[config.mk]
export PLATFORM = asap7
export DESIGN_NAME = multi_ported_sram_wr_sched_flat
export DESIGN_NICKNAME = d
export VERILOG_FILES = /design/src/rtl/multi_ported_sram_pkg.sv /design/src/rtl/multi_ported_sram_wr_sched_if.sv /design/src/rtl/multi_ported_sram_wr_pick.sv /design/src/rtl/multi_ported_sram_wr_sched.sv /design/src/flat_wrapper.sv
export SDC_FILE = /design/constraint.sdc
export NUM_CORES = 1
export LEC_CHECK = 0
export BUFFER_PORTS_ARGS = -buffer_cell BUFx2_ASAP7_75t_R
export CAP_MARGIN = 20
export CELL_PAD_IN_SITES_DETAIL_PLACEMENT = 0
export CELL_PAD_IN_SITES_GLOBAL_PLACEMENT = 2
export CORE_MARGIN = 0.5
export CORE_UTILIZATION = 32
export CORNER = BC
export DETAILED_ROUTE_END_ITERATION = 8
export HOLD_SLACK_MARGIN = 6.0
export PLACE_DENSITY_LB_ADDON = 0.08
export SYNTH_ARGS = -nofsm -noshare
export SYNTH_HDL_FRONTEND = slang
export SYNTH_SLANG_ARGS = --single-unit
[constraint.sdc]
# times in ps, capacitances in fF
create_clock -name clk -period 435 [get_ports clk]
set_input_delay 43.5 -clock clk [delete_from_list [all_inputs] [get_ports clk]]
set_output_delay 43.5 -clock clk [all_outputs]
set_load 1 [all_outputs]
[src/rtl/multi_ported_sram_pkg.sv]
// Shared types and helpers for the LVT multi-ported SRAM write scheduler.
package multi_ported_sram_pkg;

  typedef enum logic [0:0] {
    ST_INIT = 1'b0,
    ST_IDLE = 1'b1
  } state_t;

  // Number of cycles one initialisation sweep occupies the write ports.
  function automatic int unsigned sweep_cycles(input int unsigned n, input int unsigned nw);
    return (n + nw - 1) / nw;
  endfunction

endpackage

[src/rtl/multi_ported_sram_wr_sched_if.sv]
// Requester handshake plus SRAM write-port bus of the write scheduler.
interface multi_ported_sram_wr_sched_if #(
  parameter int unsigned NUM_REQ = 4,
  parameter int unsigned NUM_W   = 2,
  parameter int unsigned W       = 32,
  parameter int unsigned ADDR_W  = 3
);
  logic [NUM_REQ-1:0]        req_valid;
  logic [NUM_REQ*ADDR_W-1:0] req_addr;
  logic [NUM_REQ*W-1:0]      req_data;
  logic [NUM_REQ-1:0]        req_ready;
  logic                      init;
  logic                      busy_w;
  logic [NUM_W-1:0]          wen;
  logic [NUM_W*ADDR_W-1:0]   waddr;
  logic [NUM_W*W-1:0]        wdata;

  modport master (
    output req_valid, req_addr, req_data, init,
    input  req_ready, busy_w, wen, waddr, wdata
  );

  modport slave (
    input  req_valid, req_addr, req_data, init,
    output req_ready, busy_w, wen, waddr, wdata
  );
endinterface

[src/rtl/multi_ported_sram_wr_pick.sv]
// Combinational round-robin picker: scans from ptr, grants up to NUM_W
// requesters with pairwise distinct addresses, maps the j-th grant to port j.
module multi_ported_sram_wr_pick #(
  parameter int unsigned NUM_REQ = 4,
  parameter int unsigned NUM_W   = 2,
  parameter int unsigned ADDR_W  = 3,
  parameter int unsigned PTR_W   = 2
) (
  input  logic [NUM_REQ-1:0]        valid,
  input  logic [NUM_REQ*ADDR_W-1:0] addr,
  input  logic [PTR_W-1:0]          ptr,
  output logic [NUM_REQ-1:0]        grant,
  output logic [NUM_W*PTR_W-1:0]    port_idx,
  output logic [NUM_W-1:0]          port_vld,
  output logic [PTR_W-1:0]          ptr_nxt
);

  logic [NUM_W*ADDR_W-1:0] gaddr;

  always_comb begin
    int unsigned     idx;
    int unsigned     n_gnt;
    logic            hit;
    logic [ADDR_W-1:0] cur;
    grant    = '0;
    port_idx = '0;
    port_vld = '0;
    gaddr    = '0;
    ptr_nxt  = ptr;
    n_gnt    = 0;
    for (int unsigned s = 0; s < NUM_REQ; s++) begin
      idx = 32'(ptr) + s;
      if (idx >= NUM_REQ) idx = idx - NUM_REQ;
      cur = addr[idx*ADDR_W +: ADDR_W];
      hit = 1'b0;
      for (int unsigned k = 0; k < NUM_W; k++) begin
        if (k < n_gnt && gaddr[k*ADDR_W +: ADDR_W] == cur) hit = 1'b1;
      end
      // A conflicting requester is skipped without consuming a port.
      if (valid[idx] && n_gnt < NUM_W && !hit) begin
        grant[idx]                       = 1'b1;
        port_idx[n_gnt*PTR_W +: PTR_W]   = PTR_W'(idx);
        gaddr[n_gnt*ADDR_W +: ADDR_W]    = cur;
        port_vld[n_gnt]                  = 1'b1;
        n_gnt                            = n_gnt + 1;
        ptr_nxt = (idx + 1 == NUM_REQ) ? '0 : PTR_W'(idx + 1);
      end
    end
  end

endmodule

[src/rtl/multi_ported_sram_wr_sched.sv]
// Write scheduler/initialiser for the LVT multi-ported SRAM: INIT sweeps
// INIT_VAL into every entry, IDLE arbitrates requesters onto write ports.
module multi_ported_sram_wr_sched
  import multi_ported_sram_pkg::*;
#(
  parameter int unsigned NUM_REQ  = 4,
  parameter int unsigned NUM_W    = 2,
  parameter int unsigned W        = 32,
  parameter int unsigned N        = 8,
  parameter logic [W-1:0] INIT_VAL = '0
) (
  input  logic                        clk,
  input  logic                        rst,
  multi_ported_sram_wr_sched_if.slave bus
);

  localparam int unsigned ADDR_W = (N > 1) ? $clog2(N) : 1;
  localparam int unsigned PTR_W  = (NUM_REQ > 1) ? $clog2(NUM_REQ) : 1;

  state_t                  state_q, state_d;
  logic [ADDR_W:0]         cnt_q, cnt_d;
  logic [PTR_W-1:0]        ptr_q, ptr_d;
  logic                    busy_q, busy_d;
  logic [NUM_W-1:0]        wen_q, wen_d;
  logic [NUM_W*ADDR_W-1:0] waddr_q, waddr_d;
  logic [NUM_W*W-1:0]      wdata_q, wdata_d;

  logic [NUM_REQ-1:0]      grant;
  logic [NUM_W*PTR_W-1:0]  port_idx;
  logic [NUM_W-1:0]        port_vld;
  logic [PTR_W-1:0]        ptr_nxt;

  multi_ported_sram_wr_pick #(
    .NUM_REQ (NUM_REQ),
    .NUM_W   (NUM_W),
    .ADDR_W  (ADDR_W),
    .PTR_W   (PTR_W)
  ) u_pick (
    .valid    (bus.req_valid),
    .addr     (bus.req_addr),
    .ptr      (ptr_q),
    .grant    (grant),
    .port_idx (port_idx),
    .port_vld (port_vld),
    .ptr_nxt  (ptr_nxt)
  );

  always_comb begin
    int unsigned       a;
    logic [PTR_W-1:0]  sel;
    state_d = state_q;
    cnt_d   = cnt_q;
    ptr_d   = ptr_q;
    wen_d   = '0;
    waddr_d = '0;
    wdata_d = '0;
    a       = 0;
    sel     = '0;
    if (state_q == ST_INIT) begin
      for (int unsigned k = 0; k < NUM_W; k++) begin
        a = 32'(cnt_q) + k;
        wen_d[k]                     = (a < N);
        waddr_d[k*ADDR_W +: ADDR_W]  = a[ADDR_W-1:0];
        wdata_d[k*W +: W]            = INIT_VAL;
      end
      a     = 32'(cnt_q) + NUM_W;
      cnt_d = (ADDR_W+1)'(a);
      if (a >= N) state_d = ST_IDLE;
    end else begin
      for (int unsigned k = 0; k < NUM_W; k++) begin
        if (port_vld[k]) begin
          sel                          = port_idx[k*PTR_W +: PTR_W];
          wen_d[k]                     = 1'b1;
          waddr_d[k*ADDR_W +: ADDR_W]  = bus.req_addr[sel*ADDR_W +: ADDR_W];
          wdata_d[k*W +: W]            = bus.req_data[sel*W +: W];
        end
      end
      ptr_d = ptr_nxt;
      // This cycle's grants still land; the sweep starts on the next cycle.
      if (bus.init) begin
        state_d = ST_INIT;
        cnt_d   = '0;
      end
    end
    busy_d = (state_d == ST_INIT);
  end

  always_ff @(posedge clk) begin
    if (rst) begin
      state_q <= ST_INIT;
      cnt_q   <= '0;
      ptr_q   <= '0;
      busy_q  <= 1'b1;
      wen_q   <= '0;
      waddr_q <= '0;
      wdata_q <= '0;
    end else begin
      state_q <= state_d;
      cnt_q   <= cnt_d;
      ptr_q   <= ptr_d;
      busy_q  <= busy_d;
      wen_q   <= wen_d;
      waddr_q <= waddr_d;
      wdata_q <= wdata_d;
    end
  end

  assign bus.req_ready = (state_q == ST_IDLE) ? grant : '0;
  assign bus.busy_w    = busy_q;
  assign bus.wen       = wen_q;
  assign bus.waddr     = waddr_q;
  assign bus.wdata     = wdata_q;

endmodule

[src/flat_wrapper.sv]
// flat-port wrapper written by rule: the top's interface ports become plain ports
module multi_ported_sram_wr_sched_flat import multi_ported_sram_pkg::*;
#(
  parameter int unsigned NUM_REQ  = 4,
  parameter int unsigned NUM_W    = 2,
  parameter int unsigned W        = 32,
  parameter int unsigned N        = 8,
  parameter logic [W-1:0] INIT_VAL = '0
)
  (clk, rst, bus_req_valid, bus_req_addr, bus_req_data, bus_init, bus_req_ready, bus_busy_w, bus_wen, bus_waddr, bus_wdata);
  multi_ported_sram_wr_sched_if #(.NUM_REQ(NUM_REQ), .NUM_W(NUM_W), .W(W), .ADDR_W(3)) bus_i ();
  input  logic clk;
  input  logic rst;
  input wire logic [$bits(bus_i.req_valid)-1:0] bus_req_valid;
  input wire logic [$bits(bus_i.req_addr)-1:0] bus_req_addr;
  input wire logic [$bits(bus_i.req_data)-1:0] bus_req_data;
  input wire logic [$bits(bus_i.init)-1:0] bus_init;
  output wire logic [$bits(bus_i.req_ready)-1:0] bus_req_ready;
  output wire logic [$bits(bus_i.busy_w)-1:0] bus_busy_w;
  output wire logic [$bits(bus_i.wen)-1:0] bus_wen;
  output wire logic [$bits(bus_i.waddr)-1:0] bus_waddr;
  output wire logic [$bits(bus_i.wdata)-1:0] bus_wdata;
  assign bus_i.req_valid = bus_req_valid;
  assign bus_i.req_addr = bus_req_addr;
  assign bus_i.req_data = bus_req_data;
  assign bus_i.init = bus_init;
  assign bus_req_ready = bus_i.req_ready;
  assign bus_busy_w = bus_i.busy_w;
  assign bus_wen = bus_i.wen;
  assign bus_waddr = bus_i.waddr;
  assign bus_wdata = bus_i.wdata;
  multi_ported_sram_wr_sched #(.NUM_REQ(NUM_REQ), .NUM_W(NUM_W), .W(W), .N(N), .INIT_VAL(INIT_VAL)) u_core (.clk(clk), .rst(rst), .bus(bus_i));
endmodule
==> results of run 1 <==
==> through the flow <==
step | TNS [ps] | cells | utilization [%] | cell area, um2
floorplan | 0 | 867 | - | 94.1
global placement | 0 | 1163 | 38.0 | 110
detailed placement | 0 | 1163 | 38.0 | 110
CTS | 0 | 1182 | 39.0 | 113
global route | -5.20 | 1203 | 39.8 | 115
finish | 0 | 1203 | 39.8 | 115
==> placed cells by master, fill, tap and decap left out, types with 3 or more instances in the layout <==
cell        n
BUFx4      12
NOR2x1     13
AOI211x1    3
INVx1      95
AO21x2      3
AO21x1    129
OR3x1      44
OA31x2      3
OAI21x1     3
BUFx3      33
XNOR2x1     3
AOI21x1    11
INVx2       3
OA211x2    85
OR2x2      37
OA33x2      3
AO31x2      3
BUFx2     223
XOR2x2      3
OA21x2     46
AO221x1     7
NAND2x1    27
BUFx6f      6
DFFHQNx1   78
AND2x2     93
XNOR2x2     4
AND3x1     76
==> worst max path at each step <==
stage                     from                   end  cells past startpoint
6_report       u_core.ptr_q[1]      bus_req_ready[3]                     14
5_1_grt        u_core.ptr_q[1]      bus_req_ready[0]                     14
4_1_cts        u_core.ptr_q[1]      bus_req_ready[1]                     13
3_5_place_dp   u_core.ptr_q[1]   u_core.bus.waddr[4]                     13
3_3_place_gp   u_core.ptr_q[1]  u_core.bus.wdata[33]                     12
2_1_floorplan  u_core.ptr_q[1]   u_core.bus.waddr[4]                     15
==> cell families (layout without fill, tap and decap cells) <==
kind of cell / Yosys count / count (layout) / share of synthesized area, %
AOI/OAI and AO/OA: 305 / 305 / 34.7
xor gates and xnor gates: 10 / 10 / 1.75
buffers and inverters: 172 / 382 / 10.9
DFF: 79 / 79 / 24.5
and+or+nand+nor: 301 / 301 / 28.2
==> worst max-delay path, cell delays in order (launching register included) <==
cell and delay, ps:
DFFHQNx2 56, BUFx3 21, BUFx12f 14, BUFx6f 13
OA211x2 21, AO21x1 19, OA33x2 30, XNOR2x1 16
OR4x2 41, AOI21x1 23, AND2x4 19, AO21x1 16
AO21x1 14, AND2x2 15, BUFx3 12
==> sequential cells by signal, summed over array words and instances, names as in the netlist <==
name and cells:
u_core.bus.wdata 64, u_core.bus.waddr 6, u_core.cnt_q 3, u_core.bus.wen 2
u_core.ptr_q 2, u_core.bus.busy_w 1, u_core.state_q 1
==> report_power, final <==
group          leakage, nW  internal [mW]  switching [mW]
clock network         1.75          0.108           0.116
registers             13.0          0.306          0.0102
logic                 67.8          0.474           0.449
==> final cells by class <==
cell class	instances	share of cell area, %
clock buffers	12	1.48
well taps	126	3.18
multi-input cells	616	53.0
inverters	98	3.75
flip-flops and latches	79	20.0
clock inverters	4	0.505
repair buffers	268	18.2
==> routing by layer <==
| metal | wire (um) | track usage, % | vias to the layer above |
|---|---|---|---|
| M7 | 0 | 0 | - |
| M6 | 0 | 0 | 2 |
| M5 | 158 | 3.51 | 2 |
| M4 | 227 | 2.50 | 169 |
| M3 | 1400 | 21.4 | 540 |
| M2 | 1200 | 24.4 | 4603 |
| M1 | - | - | 3407 |
==> timing repair <==
| action | in CTS | in global routing |
|---|---|---|
| setup buffers | 2 | 17 |
| endpoints found under the setup margin | 4 | 4 |
| gates cloned | 0 | 4 |
| gates resized for setup | 5 | 11 |
| pin swaps | 0 | 6 |
| hold buffers | 1 | 0 |
| hold endpoints to repair | 3 | 0 |
==> results.toml, run 1 <==
[sta]
finalCritPeriodShare_pct = 98.0
setup_ws_ps = 8.88
slew_headroom_pct = 37.9
rsz0062_at_grt = "yes"
whs_ps = 13.4
setup_viol = 0
slew_viol_final = 0
fin_worst_skew_ps = 4.07
final_hold_viol_count = 0
min_period_ps = 426
tightest_slew_ps = 199
fmax_mhz = 2350

[floorplan]
start_util_pct = 32.4
die_y_um = 18.2
core-area_um2 = 290
rows = 63
pin_count = 224
dieArea_um2 = 329
dieWidth_um = 18.2

[synth]
yosysTopAreaCell = "DFFHQNx1"
syn_area_um2 = 94.1
synthArstFlopShare_pct = 0
synth_most_common_cell = "AO21x1"
synth.area.top_cells = "DFFHQNx1, AO21x1, OA211x2"
synth_common_cells = "AO21x1, INVx1, AND2x2"
synth_cell_types = 35
ys_warn_count = 1
synth-seq-cells = 79
ys_seq_area_share_pct = 24.5
postSynthCellCount = 867
synth_ff_type = "DFFHQNx1"
syn_area_per_cell_um2 = 0.109
syn_nets = 1014
synth_top_area_share_pct = 24.5

[min_path]
whs_endpoint = "u_core.cnt_q[3]"
min_from = "rst"
hold-path-cell-count = 3
hp-class = "input port to register"

[global_routing]
grt_pass1_vias = 7890
overflow = 0
grt_start_max_net_pins = 69
grt.total_usage_pct = 10.6
grt_pass1_wl_mm = 4.31

[cells_and_area]
area_growth_pct = 22.6
n_fill_cell = 1610
regArea_um2 = 23.1
drive_gt1_share_pct = 53.7
n_antenna_cell = 0
layout.nets = 1219
multi_input_area_um2 = 61.1

[power]
p_leak_nw = 82.5
power_mw = 1.46
peakVddDrop_uv = 3090
power_density_nw_per_um2 = 12700

[drt]
routed_wirelength_mm = 2.99
via_per_inst = 7.25
drc = 0
firstDrtPassIters = 4
drtAntennaViolNets = 0
vias = 8723
wl_per_cell_um = 2.49
drt_iter0_drc = 119

[setup_path]
reg2reg_from = "u_core.ptr_q[1]"
critPathArrivalTime_ps = 383
critPathLaunchType = "register"
crit_path_end_kind = "output port"
path_max_fanout = 7
reg2regPathDepth = 15
crit_type = "register to output port"
reg2reg_slack_ps = 28
r2r_end = "u_core.bus.wdata[43]"
worst_ep_required_time_ps = 392

[placed_design]
portBuffers = 223
hpwlAfterDp_mm = 2.01
pre_cts_ws_ps = 35.6
gp_congestion = 0.550

[clock_tree]
clock_latency_ps = 50
numCtsBuffers = 9
clock_path_buffers = 2
tritoncts = "done"
htreeDepth = 3
clkTransAtPathRegs_ps = 23
clock-sinks = 79
cts_root_buffer = "BUFx4"

[flow_run]
maxCapViolCount = 0

[status]
outcome = "finished, final reports clean"
(Power assumes the default switching activity.)
==> run 2: changes to the inputs <==
CORE_UTILIZATION = 34   (was 32)
clock period = 540 ps   (was 435 ps; I/O delays follow)
==> results.toml, run 2 (synthesis gave the netlist of run 1 again) <==
[status]
outcome = "finished, final reports clean"

[sta]
final_hold_viol_count = 0
slew_viol_final = 0
setup_viol = 0
fin_worst_skew_ps = 4.22
finalCritPeriodShare_pct = 86.8
slew_headroom_pct = 45.5
tightest_slew_ps = 174
fmax_mhz = 2130
min_period_ps = 469
rsz0062_at_grt = "no"
tns_ps = 0

[global_routing]
overflow = 0
grt_pass1_wl_mm = 4.18
grt.total_usage_pct = 10.9
grt_start_max_net_pins = 69
grt_pass1_vias = 7708

[drt]
vias = 8627
wl_per_cell_um = 2.48
drc = 0
drtAntennaViolNets = 0
routed_wirelength_mm = 2.89
routed-wl-m4_um = 226
wirelength_m2_mm = 1.12
via_per_inst = 7.40
firstDrtPassIters = 4
drt_iter0_drc = 128
dr_wl_m3_mm = 1.38

[clock_tree]
cts_hold_repair.buffers = 0
htreeDepth = 3
numCtsBuffers = 9
tritoncts = "done"
clkTransAtPathRegs_ps = 21
post-cts-setup-buffer-count = 0
clock_path_buffers = 2
cts-resized-gates = 0
clock-sinks = 79
cts_root_buffer = "BUFx4"
clock_latency_ps = 50

[power]
switchingPower_mw = 0.452
share_seq_of_total_power_pct = 22.0
power_density_nw_per_um2 = 10400
peakVddDrop_uv = 4730
p_int_mw = 0.704
p_comb_share_pct = 61.0
swShare_pct = 39.1
p_leak_nw = 77.0
p_clk_share_pct = 17.0

[setup_path]
critPathLaunchType = "register"
setup.worst_path.start = "u_core.ptr_q[0]"
reg2reg_slack_ps = 87
crit_path_end_kind = "output port"
crit_type = "register to output port"
cp-endpoint = "bus_req_ready[0]"
critPathArrivalTime_ps = 415
reg2regPathDepth = 10
path_max_fanout = 44
worst_ep_required_time_ps = 486
reg2reg_from = "u_core.ptr_q[0]"
r2r_end = "u_core.bus.waddr[5]"

[flow_run]
maxCapViolCount = 0

[min_path]
hp-class = "input port to register"
min_from = "rst"

[cells_and_area]
n_fill_cell = 1557
drive_gt1_share_pct = 51.4
layout_commonest_cell = "BUFx2"
final_cell_count_no_fill = 1166
area_growth_pct = 18.5
stdcell_area_um2 = 112
n_antenna_cell = 0
layout.nets = 1186
regArea_um2 = 23.0
largest_reg_flops = 64
layout_common_cells = "BUFx2, AO21x1, INVx1"
multi_input_area_um2 = 60.9

[floorplan]
die_y_um = 17.6
start_util_pct = 34.5
dieArea_um2 = 311
pin_count = 224
rows = 61
dieWidth_um = 17.6
core-area_um2 = 273

[placed_design]
place_inst = 1150
portBuffers = 223
hpwlAfterDp_mm = 1.92
gp_congestion = 0.542
dpl_cell_area_um2 = 109
run 2: cell count changes in the layout (fill, tap and decap cells not counted), moves of 2 or more:
cell	change
BUFx12f	-2
BUFx12	+2
AND2x2	+2
BUFx6f	-3
BUFx3	-24
AND2x4	-2
BUFx4	-3
BUFx4f	-2
run 2: critical path, cell delays in order (launching register included):
cell      delay [ps]
DFFHQNx1          43
BUFx3             38
OA211x2           54
OA33x2            36
XNOR2x1           17
OR4x1             47
AND3x1            28
INVx1             16
OA21x2            19
NAND2x1            5
OA211x2           27
BUFx2             14
run 2: stage by stage:
step           hold WS [ps]  util, %  total power [mW]  setup WS [ps]
3_5_place_dp           51.6     40.0             0.967           92.9
5_1_grt                10.4     40.9              1.19           58.7
6_report               13.0     40.9              1.16           71.1
2_1_floorplan          47.6        -             0.883            186
3_3_place_gp           51.4     40.0             0.969           95.2
4_1_cts                10.8     40.9              1.16           75.0
run 2: metal layers:
| layer | vias to the layer above | track usage (%) | part of all wire [%] |
|---|---|---|---|
| M1 | 3339 | - | - |
| M2 | 4598 | 24.7 | 39 |
| M3 | 525 | 22.2 | 48 |
| M4 | 161 | 2.43 | 7.8 |
| M5 | 2 | 3.92 | 5.7 |
| M6 | 2 | 0 | 0 |
| M7 | - | 0 | 0 |
run 2: worst min-delay path by stage:
stage                             end  slack, ps  cells past startpoint
floorplan           u_core.bus.wen[0]         48                      1
finish                u_core.cnt_q[2]         13                      2
global route          u_core.cnt_q[3]         10                      2
CTS                   u_core.cnt_q[3]         11                      2
detailed placement  u_core.bus.wen[1]         52                      1
global placement    u_core.bus.wen[1]         51                      1
run 2: power by group through the flow:
| stage | clock network (mW) | logic [mW] | registers, mW |
|---|---|---|---|
| floorplan | 0 | 0.622 | 0.261 |
| global route | 0.205 | 0.734 | 0.255 |
| global placement | 0 | 0.706 | 0.264 |
| detailed placement | 0 | 0.703 | 0.264 |
| finish | 0.196 | 0.706 | 0.254 |
| CTS | 0.199 | 0.705 | 0.254 |
run 2: layout make-up:
type | instances | area share [%]
Inverter | 98 | 3.87
Sequential cell | 79 | 20.6
Tap cell | 122 | 3.19
Multi-Input combinational cell | 616 | 54.6
Clock buffer | 14 | 1.91
Timing Repair Buffer | 235 | 15.7
Clock inverter | 2 | 0.157
